$ cat src/rtl/if_prefetch.sv
// if_prefetch: sequential instruction prefetch stage with a
// DEPTH-entry output buffer and redirect flush of in-flight fetches.
module if_prefetch #(
  parameter int unsigned DEPTH    = 4,
  parameter logic [31:0] RESET_PC = 32'h0000_3000
) (
  input  logic        clk,
  input  logic        reset,
  output logic        mem_req_valid,
  output logic [31:0] mem_req_addr,
  input  logic        mem_req_ready,
  input  logic        mem_resp_valid,
  input  logic [31:0] mem_resp_data,
  output logic        out_valid,
  output logic [31:0] out_instr,
  output logic [31:0] out_pc,
  input  logic        out_ready,
  input  logic        redirect,
  input  logic [31:0] redirect_pc
);

  localparam int unsigned AW = $clog2(DEPTH);
  localparam int unsigned CW = AW + 1;
  localparam logic [CW:0] DEPTH_C = DEPTH[CW:0];

  typedef logic [AW-1:0] ptr_t;
  typedef logic [CW-1:0] cnt_t;

  typedef struct packed {
    logic [29:0] pc;
    logic [31:0] instr;
  } ent_t;

  logic [31:0] fetch_pc;

  ent_t        fifo [DEPTH];
  ptr_t        head;
  ptr_t        tail;
  cnt_t        occ;

  logic [29:0] pcq [DEPTH];
  ptr_t        pcq_wr;
  ptr_t        pcq_rd;

  cnt_t        inflight;
  cnt_t        drop;

  logic        req_fire;
  logic        resp_fire;
  logic        resp_drop;
  logic        push;
  logic        pop;
  logic [CW:0] credit_used;

  // Credit check, handshakes and head-of-buffer outputs
  always_comb begin
    credit_used   = {1'b0, inflight} + {1'b0, occ};
    mem_req_valid = reset && !redirect
                    && (credit_used < DEPTH_C);
    mem_req_addr  = fetch_pc;
    req_fire      = mem_req_valid && mem_req_ready;
    resp_fire     = mem_resp_valid;
    resp_drop     = redirect || (drop != '0);
    push          = resp_fire && !resp_drop;
    out_valid     = (occ != '0);
    pop           = out_valid && out_ready;
    out_instr     = '0;
    out_pc        = '0;
    if (out_valid) begin
      out_instr = fifo[head].instr;
      out_pc    = {fifo[head].pc, 2'b00};
    end
  end

  // Fetch PC and the pointers of the per-request PC queue
  always_ff @(posedge clk or negedge reset) begin
    if (!reset) begin
      fetch_pc <= RESET_PC & 32'hFFFF_FFFC;
      pcq_wr   <= '0;
      pcq_rd   <= '0;
    end else begin
      if (redirect) begin
        fetch_pc <= redirect_pc & 32'hFFFF_FFFC;
      end else if (req_fire) begin
        fetch_pc <= fetch_pc + 32'd4;
      end
      if (req_fire) begin
        pcq_wr <= pcq_wr + ptr_t'(1);
      end
      if (resp_fire) begin
        pcq_rd <= pcq_rd + ptr_t'(1);
      end
    end
  end

  // PC of each accepted request, consumed in response order
  always_ff @(posedge clk) begin
    if (req_fire) begin
      pcq[pcq_wr] <= fetch_pc[31:2];
    end
  end

  // Outstanding-request and stale-response counters
  always_ff @(posedge clk or negedge reset) begin
    if (!reset) begin
      inflight <= '0;
      drop     <= '0;
    end else begin
      inflight <= inflight + cnt_t'(req_fire)
                  - cnt_t'(resp_fire);
      if (redirect) begin
        drop <= inflight - cnt_t'(resp_fire);
      end else if (resp_fire && (drop != '0)) begin
        drop <= drop - cnt_t'(1);
      end
    end
  end

  // Output buffer pointers and occupancy; redirect empties it
  always_ff @(posedge clk or negedge reset) begin
    if (!reset) begin
      head <= '0;
      tail <= '0;
      occ  <= '0;
    end else if (redirect) begin
      head <= '0;
      tail <= '0;
      occ  <= '0;
    end else begin
      if (push) begin
        tail <= tail + ptr_t'(1);
      end
      if (pop) begin
        head <= head + ptr_t'(1);
      end
      occ <= occ + cnt_t'(push) - cnt_t'(pop);
    end
  end

  // Output buffer storage
  always_ff @(posedge clk) begin
    if (push) begin
      fifo[tail] <= '{pc: pcq[pcq_rd], instr: mem_resp_data};
    end
  end

endmodule

$ cat config.mk
export PLATFORM = asap7
export DESIGN_NAME = if_prefetch
export DESIGN_NICKNAME = d
export VERILOG_FILES = /design/src/rtl/if_prefetch.sv
export SDC_FILE = /design/constraint.sdc
export NUM_CORES = 1
export LEC_CHECK = 0
export ABC_AREA = 1
export ABC_CLOCK_PERIOD_IN_PS = 250
export BUFFER_PORTS_ARGS = -buffer_cell BUFx2_ASAP7_75t_R
export CAP_MARGIN = 20
export CORE_MARGIN = 1
export CORE_UTILIZATION = 56
export CORNER = BC
export CTS_BUF_LIST = BUFx8_ASAP7_75t_R
export DETAILED_ROUTE_END_ITERATION = 7
export GPL_TIMING_DRIVEN = 0
export MAX_ROUTING_LAYER = M5
export PLACE_DENSITY = 0.8
export REMOVE_ABC_BUFFERS = 1
export SLEW_MARGIN = 20
export SYNTH_ARGS = -nofsm -noshare
export SYNTH_HDL_FRONTEND = slang
export SYNTH_SLANG_ARGS = --single-unit
export TNS_END_PERCENT = 30
$ cat constraint.sdc
# times in ps, capacitances in fF
create_clock -name clk -period 250 [get_ports clk]
set_input_delay 62.5 -clock clk [delete_from_list [all_inputs] [get_ports clk]]
set_output_delay 62.5 -clock clk [all_outputs]
set_load 1 [all_outputs]
Word-level counts from Yosys, hierarchy flattened
Memory sizes are Yosys's and may differ from the RTL's.
Index checks and enable logic that the tools add are counted.
Widths: inputs -> output; s select.
{"block": "totals", "ff_bits": 49, "mem_bits_rw": 368, "in_bits": 70, "output_inout_bits": 98, "mem_count": 2}
{"memory": "fifo", "words": 4, "word_bits": 62, "rd": 1, "rd_ports_with_merged_regs": 0, "wr": 1, "line": "36", "source": "ent_t fifo [DEPTH];"}
{"memory": "pcq", "words": 4, "word_bits": 30, "rd": 1, "rd_ports_with_merged_regs": 0, "wr": 1, "line": "41", "source": "logic [29:0] pcq [DEPTH];"}
{"block": "classes", "addsub": 12, "order_cmp": 1, "mux": 15, "n_reduce_logical": 15}
{"operator": "$mux 32", "n": 4}
{"operator": "$add 32x3->32 const B", "n": 1}
{"operator": "$mux 3", "n": 3}
{"operator": "$sub 3x1->3", "n": 3}
{"operator": "$add 2x1->2 const B", "n": 4}
{"operator": "$mux 2", "n": 4}
{"operator": "$reduce_bool 2->1", "n": 4}
{"operator": "$add 3x1->3", "n": 2}
{"operator": "$logic_and 1x1->1", "n": 6}
{"operator": "$reduce_bool 3->1", "n": 2}
{"operator": "$add 3x3->4", "n": 1}
{"operator": "$lt 4x3->1 const B", "n": 1}
{"operator": "$mux 1", "n": 4}
{"operator": "$sub 3x1->3 const B", "n": 1}
{"operator": "$logic_not 1->1", "n": 2}
{"operator": "$logic_or 1x1->1", "n": 1}

Logic depth before layout (Yosys ltp)
Gate-level depths: netlist of run 1.
{"block": "logic_depth", "ltp_word": 7, "depth_mapped": 11, "mapped_depth_nobuf": 10}

Least setup slack after synthesis of run 1
OpenSTA, ideal clock, no wires.
{"block": "synth_path", "kind": "input -> register", "start": "input port redirect", "end": "register inflight[2]", "arrival_ps": 261.9, "path_slack_ps": -26.6, "cell_stages": 11, "n_path_buf": 2, "cell_sequence": "BUFx6f INVx4 AND4x1 AND2x4 NAND3x2 BUFx3 AND2x2 OAI21x1 FAx1 XOR2x2 XOR2x2"}
{"block": "synth_between", "elab_chain_cells": 6}
{"item": "start: declaration", "line": "18", "source": "input logic redirect,"}
{"item": "$logic_not 1->1", "line": "58", "source": "mem_req_valid = reset && !redirect"}
{"item": "$logic_and 1x1->1", "line": "58"}
{"item": "$logic_and 1x1->1", "line": "59", "source": "&& (credit_used < DEPTH_C);"}
{"item": "$logic_and 1x1->1", "line": "61", "source": "req_fire = mem_req_valid && mem_req_ready;"}
{"item": "$add 3x1->3", "line": "109", "source": "inflight <= inflight + cnt_t'(req_fire)"}
{"item": "$sub 3x1->3", "line": "110", "source": "- cnt_t'(resp_fire);"}
{"item": "end signal: assignment", "line": "109"}
{"item": "end: declaration", "line": "45", "source": "cnt_t inflight;"}
No other way between the ends.
A chain may end at the register's enable or synchronous reset.

Worst setup path after layout of run 1
{"block": "layout_path", "start": "register head[0]", "end": "output port out_instr[10]"}
{"block": "layout_between", "elab_chain_cells": 2}
{"item": "start: declaration", "line": "37", "source": "ptr_t head;"}
{"item": "start signal: assignment", "line": "134", "source": "head <= head + ptr_t'(1);"}
{"item": "$mem_v2 4x62"}
{"item": "$mux 32", "line": "69", "source": "if (out_valid) begin"}
{"item": "end: declaration", "line": "15", "source": "output logic [31:0] out_instr,"}
No other way between the ends.

==> impl_metrics.yaml, run 1 <==
clock_tree:
  cts.htree.levels: 2
  cts-buffers-inserted: 48
  post_cts_hold_buffer_count: 0
  clock_tree.buffer_depth: 3
  cell_at_the_root_of_the_clock_tree: "BUFx8_ASAP7_75t_R"
  clock_latency_ps: 67
  path_clk_slew_ps: 12
  cts_num_sinks: 415
  cts_tree: "built"
logic_synthesis:
  ys_async_sr_fraction: 0.113
  synth.ff_latch_count: 415
  yosysSeqAreaShare: 0.432
  mappedNetlistArea_um2: 290
  synth_largest_area_cell: "DFFHQNx1_ASAP7_75t_R"
  yosys-top-cells-area: "DFFHQNx1_ASAP7_75t_R, AO21x1_ASAP7_75t_R, NOR2x1_ASAP7_75t_R"
  synth_common_cells: "AO21x1_ASAP7_75t_R, DFFHQNx1_ASAP7_75t_R, NOR2x1_ASAP7_75t_R"
  synth_area_per_cell_um2: 0.135
  netlist_instances: 2145
  synth_top_area_share: 0.370
  synth.most_common_cell: "AO21x1_ASAP7_75t_R"
  synth_ff_type: "DFFHQNx1_ASAP7_75t_R"
  number_of_synthesis_warnings: 1
  yosysUniqueCellTypes: 38
flow_run:
  cap_violations: 0
worst_setup_path:
  endpoint_class_of_the_critical_path: "output pin"
  critical_path_s_largest_stage_delay_ps: 48
  worst-path-stages: 8
  startpoint_type: "register"
  worst-r2r-cell-count: 10
  crit_type: "register to output pin"
  cp_max_fo: 17
  crit_arrival_ps: 261
  critical_path.n_buffers_inverters: 5
  critPathSlowestCell: "DFFASRHQNx1_ASAP7_75t_R"
  critical-path-top-delay-family: "buffers and inverters"
  ordered_list_of_cells_on_the_worst_path: "BUFx12, BUFx12f, BUFx6f, BUFx12f, AO21x1, AO21x1, AOI21x1, BUFx3"
  required_time_reported_for_the_critical_path_endpoint_ps: 188
pwr:
  power.density_cell_area_nw_per_um2: 37300
  p_leak_nw: 205
  vdd.ir_drop.worst_mv: 11.1
  totalPowerFinal_mw: 12.2
sta:
  timing.hold.ws_ps: 7.81
  timing.slew.headroom: 0.311
  report.final.setup_viol: 193
  slew_violations: 0
  setup_ws_ps: -73.2
  minimum_clock_period_after_layout_ps: 323
  clk_skew_ps: 4.62
  worst-slew-pin-transition_ps: 221
  hold_violations: 0
  setup-tns-final_ps: -5637
  fmax_mhz: 3090
  timing.final.crit_share: 1.29
  unrepaired_setup_endpoints_after_global_routing: "yes"
place:
  placed_cells: 2346
  dpl.hpwl_mm: 3.54
  globalplace.congestion: 0.597
  placedInstanceArea_um2: 296
  place_worst_setup_slack_ps: -259
  numPortBuffers: 161
floorplanning:
  floorplan.core_area_um2: 508
  die_height_um: 24.7
  design.portCount: 168
  row_count: 83
  die_w_um: 24.7
  effective_utilization_at_floorplan: 0.570
  dieArea_um2: 612
route:
  dr.first_iter.drc_count: 451
  drtPass1Iterations: 4
  wl_m4_um: 749
  remaining_drc_errors: 0
  route.antenna.remaining_nets: 0
  detail_route.vias_per_cell: 7.98
  m2Wirelength_mm: 2.45
  detailroute.via_count: 20323
  route.detailed.wl_per_inst_um: 2.58
  m3_wirelength_mm: 3.24
  wl_mm: 6.58
final_layout:
  syn_to_final_growth_pct: 12.9
  antenna-diode-count: 0
  layout.core_utilization: 0.644
  layout_cells_excl_fill: 2546
  fin_area_um2: 327
  finish.net_count: 2414
  final_layout_size_suffix_gt1_frac: 0.262
global_route:
  grt_max_degree: 71
  grt_pass1_vias: 18257
  grt-ovfl-total: 0
  grt_usage: 0.152
  grt_pass1_wl_mm: 9.36
outcome:
  failed_checks: "negative setup slack"
  outcome: "finished, violations left"
hold_path:
  hold_path.class: "input port to async pin"
-- metal layers --
layer / part of all wire / vias to the layer above / GRT usage
M1: - / 7613 / -
M2: 0.37 / 11183 / 0.280
M3: 0.49 / 1391 / 0.242
M4: 0.11 / 136 / 0.0249
M5: 0.021 / 0 / 0.0193
M6: 0 / 0 / -
M7: 0 / - / -
-- sequential cells by signal, indices dropped and copies added, names as in the netlist --
signal        count
head              2
mem_req_addr     30
pcq_wr            2
drop              3
pcq_rd            2
inflight          3
tail              2
pcq             120
fifo            248
occ               3
-- final cells by class --
cell class	instances	area [um^2]
multi-input cells	1475	144
clock inverters	20	1.08
repair inverters	6	0.816
clock buffers	68	11.9
fillers	2450	181
inverters	59	3.81
tie cells	51	2.23
repair buffers	286	33.5
flip-flops and latches	415	125
well taps	166	4.84
-- repair_timing --
action | in CTS | in global routing
gates resized for setup | 120 | 57
setup endpoints to repair | 408 | 422
setup buffers | 49 | 22
hold endpoints to repair | 0 | 0
pin swaps | 65 | 47
gates cloned | 18 | 24
-- path summary, 6_finish.rpt --
| kind | start | endpoint | slack (ps) |
|---|---|---|---|
| hold / removal | reset | inflight[0] | 8 |
| min in group clk | redirect_pc[8] | mem_req_addr[8] | 8 |
| max in group asynchronous | reset | mem_req_addr[13] | 182 |
| setup reg to reg | drop[0] | fifo[2][24] | -48 |
| setup / recovery | head[0] | out_instr[10] | -73 |
| hold reg to reg | pcq[3][15] | pcq[3][15] | 43 |
-- power by group --
| group | total, mW | internal [mW] | switching (mW) |
|---|---|---|---|
| sequential | 4.60 | 3.96 | 0.644 |
| clock | 2.16 | 1.24 | 0.913 |
| combinational | 5.44 | 2.80 | 2.63 |
| total | 12.2 | 8.01 | 4.19 |
-- cells by family after synthesis --
logic type | Yosys count | synth area share
adders and majority gates | 2 | 0.00141
and+or+nand+nor | 432 | 0.137
buffers and inverters | 263 | 0.0806
DFF | 415 | 0.432
other | 2 | 0.000302
AOI/OAI and AO/OA | 1006 | 0.335
xor gates and xnor gates | 25 | 0.0138
-- placed cells by master, fill, tap and decap left out, drive strengths merged --
cell type    n
TIEHI       47
OAI21      153
NOR2       284
AND4         3
AND3        25
OA21         8
OR3          2
XNOR2        1
INV         83
AOI21       85
NOR3         4
NAND2       74
OR4          2
AO21       756
AND2        37
CKINVDC      2
NAND3       11
TIELO        4
AOI22        3
DFFASRHQN   47
FA           2
AO22         1
DFFHQN     368
BUF        354
XOR2        24
Note: power is estimated with default switching activity, not from simulation.
==> run 2: changes to the inputs <==
==> constraint.sdc (replaced) <==
# times in ps, capacitances in fF
create_clock -name clk -period 250 [get_ports clk]
set_input_delay 62.5 -clock clk [delete_from_list [all_inputs] [get_ports clk]]
set_output_delay 62.5 -clock clk [all_outputs]
set_load 0.5 [all_outputs]
==> run 2 against run 1 <==
- the run still ends with negative setup slack unresolved
- via count grew 0.16%
- sequential power hardly changed
- global-route usage about the same
- design area grew 0.19%
- flip-flop and latch count unchanged
- highest routed layer unchanged
- critical path depth unchanged
- maximum frequency is 0.53% higher
- worst setup slack better by 1.7 ps
- worst hold slack got worse by 2.6 ps
- non-clock buffer count rose by 3
==> impl_metrics.yaml, run 2 (synthesis results as in run 1) <==
outcome:
  outcome: "finished, violations left"
  failed_checks: "negative setup slack"
worst_setup_path:
  r2r-start: "drop[0]"
  worst-r2r-cell-count: 10
  reg2reg_end: "fifo[2][29]"
  critPathSlowestCell: "DFFASRHQNx1_ASAP7_75t_R"
  critical-path-top-delay-family: "buffers and inverters"
  r2r_slack_ps: -52
  required_time_reported_for_the_critical_path_endpoint_ps: 188
  ordered_list_of_cells_on_the_worst_path: "BUFx12, BUFx12f, BUFx6f, BUFx12f, AO21x1, AO21x1, AOI21x1, BUFx3"
  endpoint_class_of_the_critical_path: "output pin"
  startpoint_type: "register"
  critical_path.n_buffers_inverters: 5
  cp_max_fo: 17
  crit_type: "register to output pin"
  crit_arrival_ps: 259
  critical_path_s_largest_stage_delay_ps: 48
floorplanning:
  die_w_um: 24.7
  dieArea_um2: 612
  row_count: 83
  effective_utilization_at_floorplan: 0.570
  floorplan.core_area_um2: 508
  design.portCount: 168
  die_height_um: 24.7
sta:
  clk_skew_ps: 4.53
  unrepaired_setup_endpoints_after_global_routing: "yes"
  report.final.setup_viol: 215
  timing.final.crit_share: 1.29
  slew_violations: 0
  fmax_mhz: 3110
  hold_violations: 0
  minimum_clock_period_after_layout_ps: 322
  timing.slew.headroom: 0.313
  worst-slew-pin-transition_ps: 220
  setup_ws_ps: -71.5
  setup-tns-final_ps: -5825
final_layout:
  fin_area_um2: 328
  layout_cells_excl_fill: 2549
  registers.top_by_ff_count: "fifo"
  antenna-diode-count: 0
  finish.net_count: 2417
  fill_cells: 2452
  largest_reg_flops: 248
  commonest_non_fill_non_tap_cell_in_the_layout: "AO21x1_ASAP7_75t_R"
  final_layout_size_suffix_gt1_frac: 0.262
  layout.core_utilization: 0.645
  syn_to_final_growth_pct: 13.1
  final_cell_mix: "AO21x1_ASAP7_75t_R, DFFHQNx1_ASAP7_75t_R, NOR2x1_ASAP7_75t_R"
global_route:
  grt_pass1_vias: 18249
  grt_usage: 0.152
  grt_pass1_wl_mm: 9.35
  grt_max_degree: 71
  grt-ovfl-total: 0
clock_tree:
  clock_tree.buffer_depth: 3
  cts_tree: "built"
  cts.htree.levels: 2
  cts-buffers-inserted: 48
  cell_at_the_root_of_the_clock_tree: "BUFx8_ASAP7_75t_R"
  clock_latency_ps: 67
  post_cts_hold_buffer_count: 0
  path_clk_slew_ps: 12
  cts_num_sinks: 415
place:
  placedInstanceArea_um2: 296
  globalplace.congestion: 0.597
  placed_cells: 2346
  place_worst_setup_slack_ps: -259
  numPortBuffers: 161
  dpl.hpwl_mm: 3.54
route:
  wl_mm: 6.65
  detail_route.vias_per_cell: 7.99
  m3_wirelength_mm: 3.28
  remaining_drc_errors: 0
  dr.first_iter.drc_count: 455
  drtPass1Iterations: 4
  wl_m4_um: 780
  m2Wirelength_mm: 2.46
  detailroute.via_count: 20355
  route.antenna.remaining_nets: 0
  route.detailed.wl_per_inst_um: 2.61
hold_path:
  hold_path.class: "input port to async pin"
pwr:
  p_leak_nw: 206
  vdd.ir_drop.worst_mv: 11.0
  power.density_cell_area_nw_per_um2: 36900
flow_run:
  cap_violations: 0
## run 2: changes by cell type in the layout (fill, tap and decap cells not counted), sizes merged
| cell | delta |
|---|---|
| BUF | +3 |
## run 2: where the power goes
part | switching, mW | internal, mW | total (mW)
Sequential | 0.643 | 3.96 | 4.60
Combinational | 2.57 | 2.78 | 5.35
Clock | 0.913 | 1.24 | 2.16
Total | 4.13 | 7.98 | 12.1
## run 2: per-layer routing
| layer | track usage | up-vias | share of wire |
|---|---|---|---|
| M5 | 0.0184 | 0 | 0.019 |
| M2 | 0.280 | 11127 | 0.37 |
| M1 | - | 7619 | - |
| M4 | 0.0249 | 140 | 0.12 |
| M6 | - | 0 | 0 |
| M3 | 0.242 | 1469 | 0.49 |
| M7 | - | - | 0 |
## run 2: layout make-up
| class | count | area [um^2] | area share |
|---|---|---|---|
| Clock buffer | 68 | 11.9 | 0.0363 |
| Timing Repair inverter | 6 | 0.846 | 0.00258 |
| Clock inverter | 20 | 1.08 | 0.00329 |
| Timing Repair Buffer | 289 | 34.2 | 0.104 |
| Tie cell | 51 | 2.23 | 0.00680 |
| Tap cell | 166 | 4.84 | 0.0148 |
| Multi-Input combinational cell | 1475 | 144 | 0.439 |
| Inverter | 59 | 3.81 | 0.0116 |
| Sequential cell | 415 | 125 | 0.382 |
## run 2: worst max-delay path by stage
stage               cells after the start             to      from
floorplan                               4     out_pc[31]   head[0]
global placement                        5     out_pc[28]   head[0]
detailed placement                      8      pcq_wr[1]  redirect
CTS                                     9  out_instr[31]   head[0]
global route                            9     out_pc[28]   head[0]
finish                                  8   out_instr[7]   head[0]
## run 2: what timing repair did
item / CTS / global route
gates resized for setup: 111 / 62
pin swaps: 64 / 48
endpoints found under the setup margin: 408 / 421
cloned: 18 / 29
setup buffers: 46 / 22
## run 2: stage by stage
stage | total power, mW | hold slack (ps)
after floorplan | 8.51 | 36.7
after global placement | 9.02 | 39.9
after detailed placement | 9.54 | 41.2
after CTS | 12.0 | 5.17
after global routing | 12.5 | 4.25
final | 12.1 | 5.22
==> run 3: changes to the inputs <==
--- a/config.mk
+++ b/config.mk
@@ -15,7 +15,6 @@
 export CTS_BUF_LIST = BUFx8_ASAP7_75t_R
 export DETAILED_ROUTE_END_ITERATION = 7
 export GPL_TIMING_DRIVEN = 0
-export MAX_ROUTING_LAYER = M5
 export PLACE_DENSITY = 0.8
 export REMOVE_ABC_BUFFERS = 1
 export SLEW_MARGIN = 20
==> constraint.sdc (replaced) <==
# times in ps, capacitances in fF
create_clock -name clk -period 250 [get_ports clk]
set_input_delay 25 -clock clk [delete_from_list [all_inputs] [get_ports clk]]
set_output_delay 25 -clock clk [all_outputs]
set_load 0.5 [all_outputs]
==> run 3 against run 2 <==
- the run still ends with negative setup slack unresolved
- first-iteration DRC count down 1.3%
- wire length up 0.89%
- combinational power up 2%
- largest cell class unchanged
==> impl_metrics.yaml, run 3 (synthesis results as in run 1) <==
outcome:
  outcome: "finished, violations left"
  failed_checks: "negative setup slack"
route:
  wl_mm: 6.71
  detail_route.vias_per_cell: 7.75
  route.detailed.wl_per_inst_um: 2.46
  route.antenna.remaining_nets: 0
  detailroute.via_count: 21155
  m3_wirelength_mm: 3.35
  m2Wirelength_mm: 2.39
  dr.first_iter.drc_count: 449
  drtPass1Iterations: 4
  wl_m4_um: 835
  remaining_drc_errors: 0
pwr:
  power.density_cell_area_nw_per_um2: 36000
  vdd.ir_drop.worst_mv: 11.9
  p_leak_nw: 212
sta:
  setup_ws_ps: -35.4
  timing.slew.headroom: 0.312
  hold_violations: 0
  report.final.setup_viol: 100
  clk_skew_ps: 4.92
  slew_violations: 0
  worst-slew-pin-transition_ps: 220
  timing.hold.ws_ps: 1.90
  fmax_mhz: 3500
  unrepaired_setup_endpoints_after_global_routing: "yes"
  timing.final.crit_share: 1.14
  minimum_clock_period_after_layout_ps: 285
final_layout:
  largest_reg_flops: 248
  layout_cells_excl_fill: 2730
  layout.core_utilization: 0.667
  syn_to_final_growth_pct: 17.0
  antenna-diode-count: 0
  finish.net_count: 2598
  registers.top_by_ff_count: "fifo"
  commonest_non_fill_non_tap_cell_in_the_layout: "AO21x1_ASAP7_75t_R"
  final_layout_size_suffix_gt1_frac: 0.310
  final_cell_mix: "AO21x1_ASAP7_75t_R, DFFHQNx1_ASAP7_75t_R, BUFx2_ASAP7_75t_R"
floorplanning:
  die_height_um: 24.7
  row_count: 83
  dieArea_um2: 612
  effective_utilization_at_floorplan: 0.570
  design.portCount: 168
  die_w_um: 24.7
  floorplan.core_area_um2: 508
global_route:
  grt_pass1_vias: 19344
  global_route.usage.m4: 0.0324
  busiest_layer_in_global_routing: "M2"
  grt_pass1_wl_mm: 9.92
  grt_max_degree: 70
  grt-ovfl-total: 0
  grt_usage: 0.123
  global_route.usage.m3: 0.261
  grt.m2_usage: 0.285
clock_tree:
  cts_num_sinks: 415
  clock_tree.buffer_depth: 3
  cts_tree: "built"
  cts.htree.levels: 2
  clock_latency_ps: 67
  path_clk_slew_ps: 12
  cell_at_the_root_of_the_clock_tree: "BUFx8_ASAP7_75t_R"
  cts-buffers-inserted: 48
place:
  numPortBuffers: 161
  dpl.hpwl_mm: 3.54
  place_worst_setup_slack_ps: -221
  globalplace.congestion: 0.547
  placed_cells: 2346
worst_setup_path:
  startpoint_type: "register"
  critical_path_s_largest_stage_delay_ps: 48
  worst-r2r-cell-count: 9
  endpoint_class_of_the_critical_path: "output pin"
  crit_type: "register to output pin"
  worst-path-stages: 8
  critPathSlowestCell: "DFFASRHQNx1_ASAP7_75t_R"
  critical_path.n_buffers_inverters: 5
  crit_arrival_ps: 260
  cp_max_fo: 17
  ordered_list_of_cells_on_the_worst_path: "BUFx12, BUFx12f, BUFx6f, BUFx12f, AO21x1, AO21x1, AOI21x1, BUFx3"
  required_time_reported_for_the_critical_path_endpoint_ps: 225
  critical-path-top-delay-family: "buffers and inverters"
flow_run:
  cap_violations: 0
hold_path:
  hold_path.class: "input port to async pin"
-- run 3: changes by cell type in the layout (fill, tap and decap cells not counted), moves of 3 or more --
cell	change
INVx5_ASAP7_75t_R	-3
NOR2x2_ASAP7_75t_R	+3
BUFx2_ASAP7_75t_R	+187
INVx1_ASAP7_75t_R	+15
INVx2_ASAP7_75t_R	-16
INVx6_ASAP7_75t_R	+3
BUFx12f_ASAP7_75t_R	-8
NOR2x1_ASAP7_75t_R	-3
BUFx6f_ASAP7_75t_R	+4
-- run 3: timing repair --
action / 4_1_cts / 5_1_grt
pin swaps: 40 / 22
cloned: 23 / 15
setup buffers: 46 / 28
gates resized for setup: 103 / 40
setup endpoints to repair: 399 / 348
endpoints found under the hold margin: 209 / 11
hold buffers: 184 / 1
-- run 3: tightest hold or removal path, delay by kind of cell --
family | cells | cell delay (ps)
buf+inv | 4 | 67
-- run 3: metrics by stage --
step	TNS, ps	area [um^2]	power, mW
5_1_grt	-3185	339	12.6
3_3_place_gp	-167589	288	9.03
3_5_place_dp	-43576	296	9.54
4_1_cts	-3280	333	12.0
6_report	-2237	339	12.2
2_1_floorplan	-105292	271	8.51
-- run 3: final timing paths --
kind	from	endpoint	slack, ps
min	reset	drop[0]	2
min in group clk	redirect_pc[22]	mem_req_addr[22]	4
max reg2reg	drop[0]	fifo[2][24]	-21
min reg2reg	pcq[2][14]	pcq[2][14]	43
max	head[0]	out_instr[7]	-35
max in group asynchronous	reset	mem_req_addr[13]	186
-- run 3: routing by layer --
layer / up-vias / part of all wire
M1: 7983 / -
M2: 11523 / 0.36
M3: 1481 / 0.50
M4: 166 / 0.12
M5: 2 / 0.019
M6: 0 / 0
M7: - / 0
-- run 3: report_power, final --
part,switching (mW),internal (mW)
combinational,2.61,2.85
sequential,0.621,3.96
clock,0.917,1.24
-- run 3: layout make-up --
class / instances / area (um^2)
clock inverters: 20 / 1.08
multi-input cells: 1476 / 144
repair buffers: 468 / 45.7
clock buffers: 68 / 11.9
tie cells: 51 / 2.23
flip-flops and latches: 415 / 125
inverters: 59 / 3.37
well taps: 166 / 4.84
fillers: 2393 / 169
repair inverters: 7 / 0.758
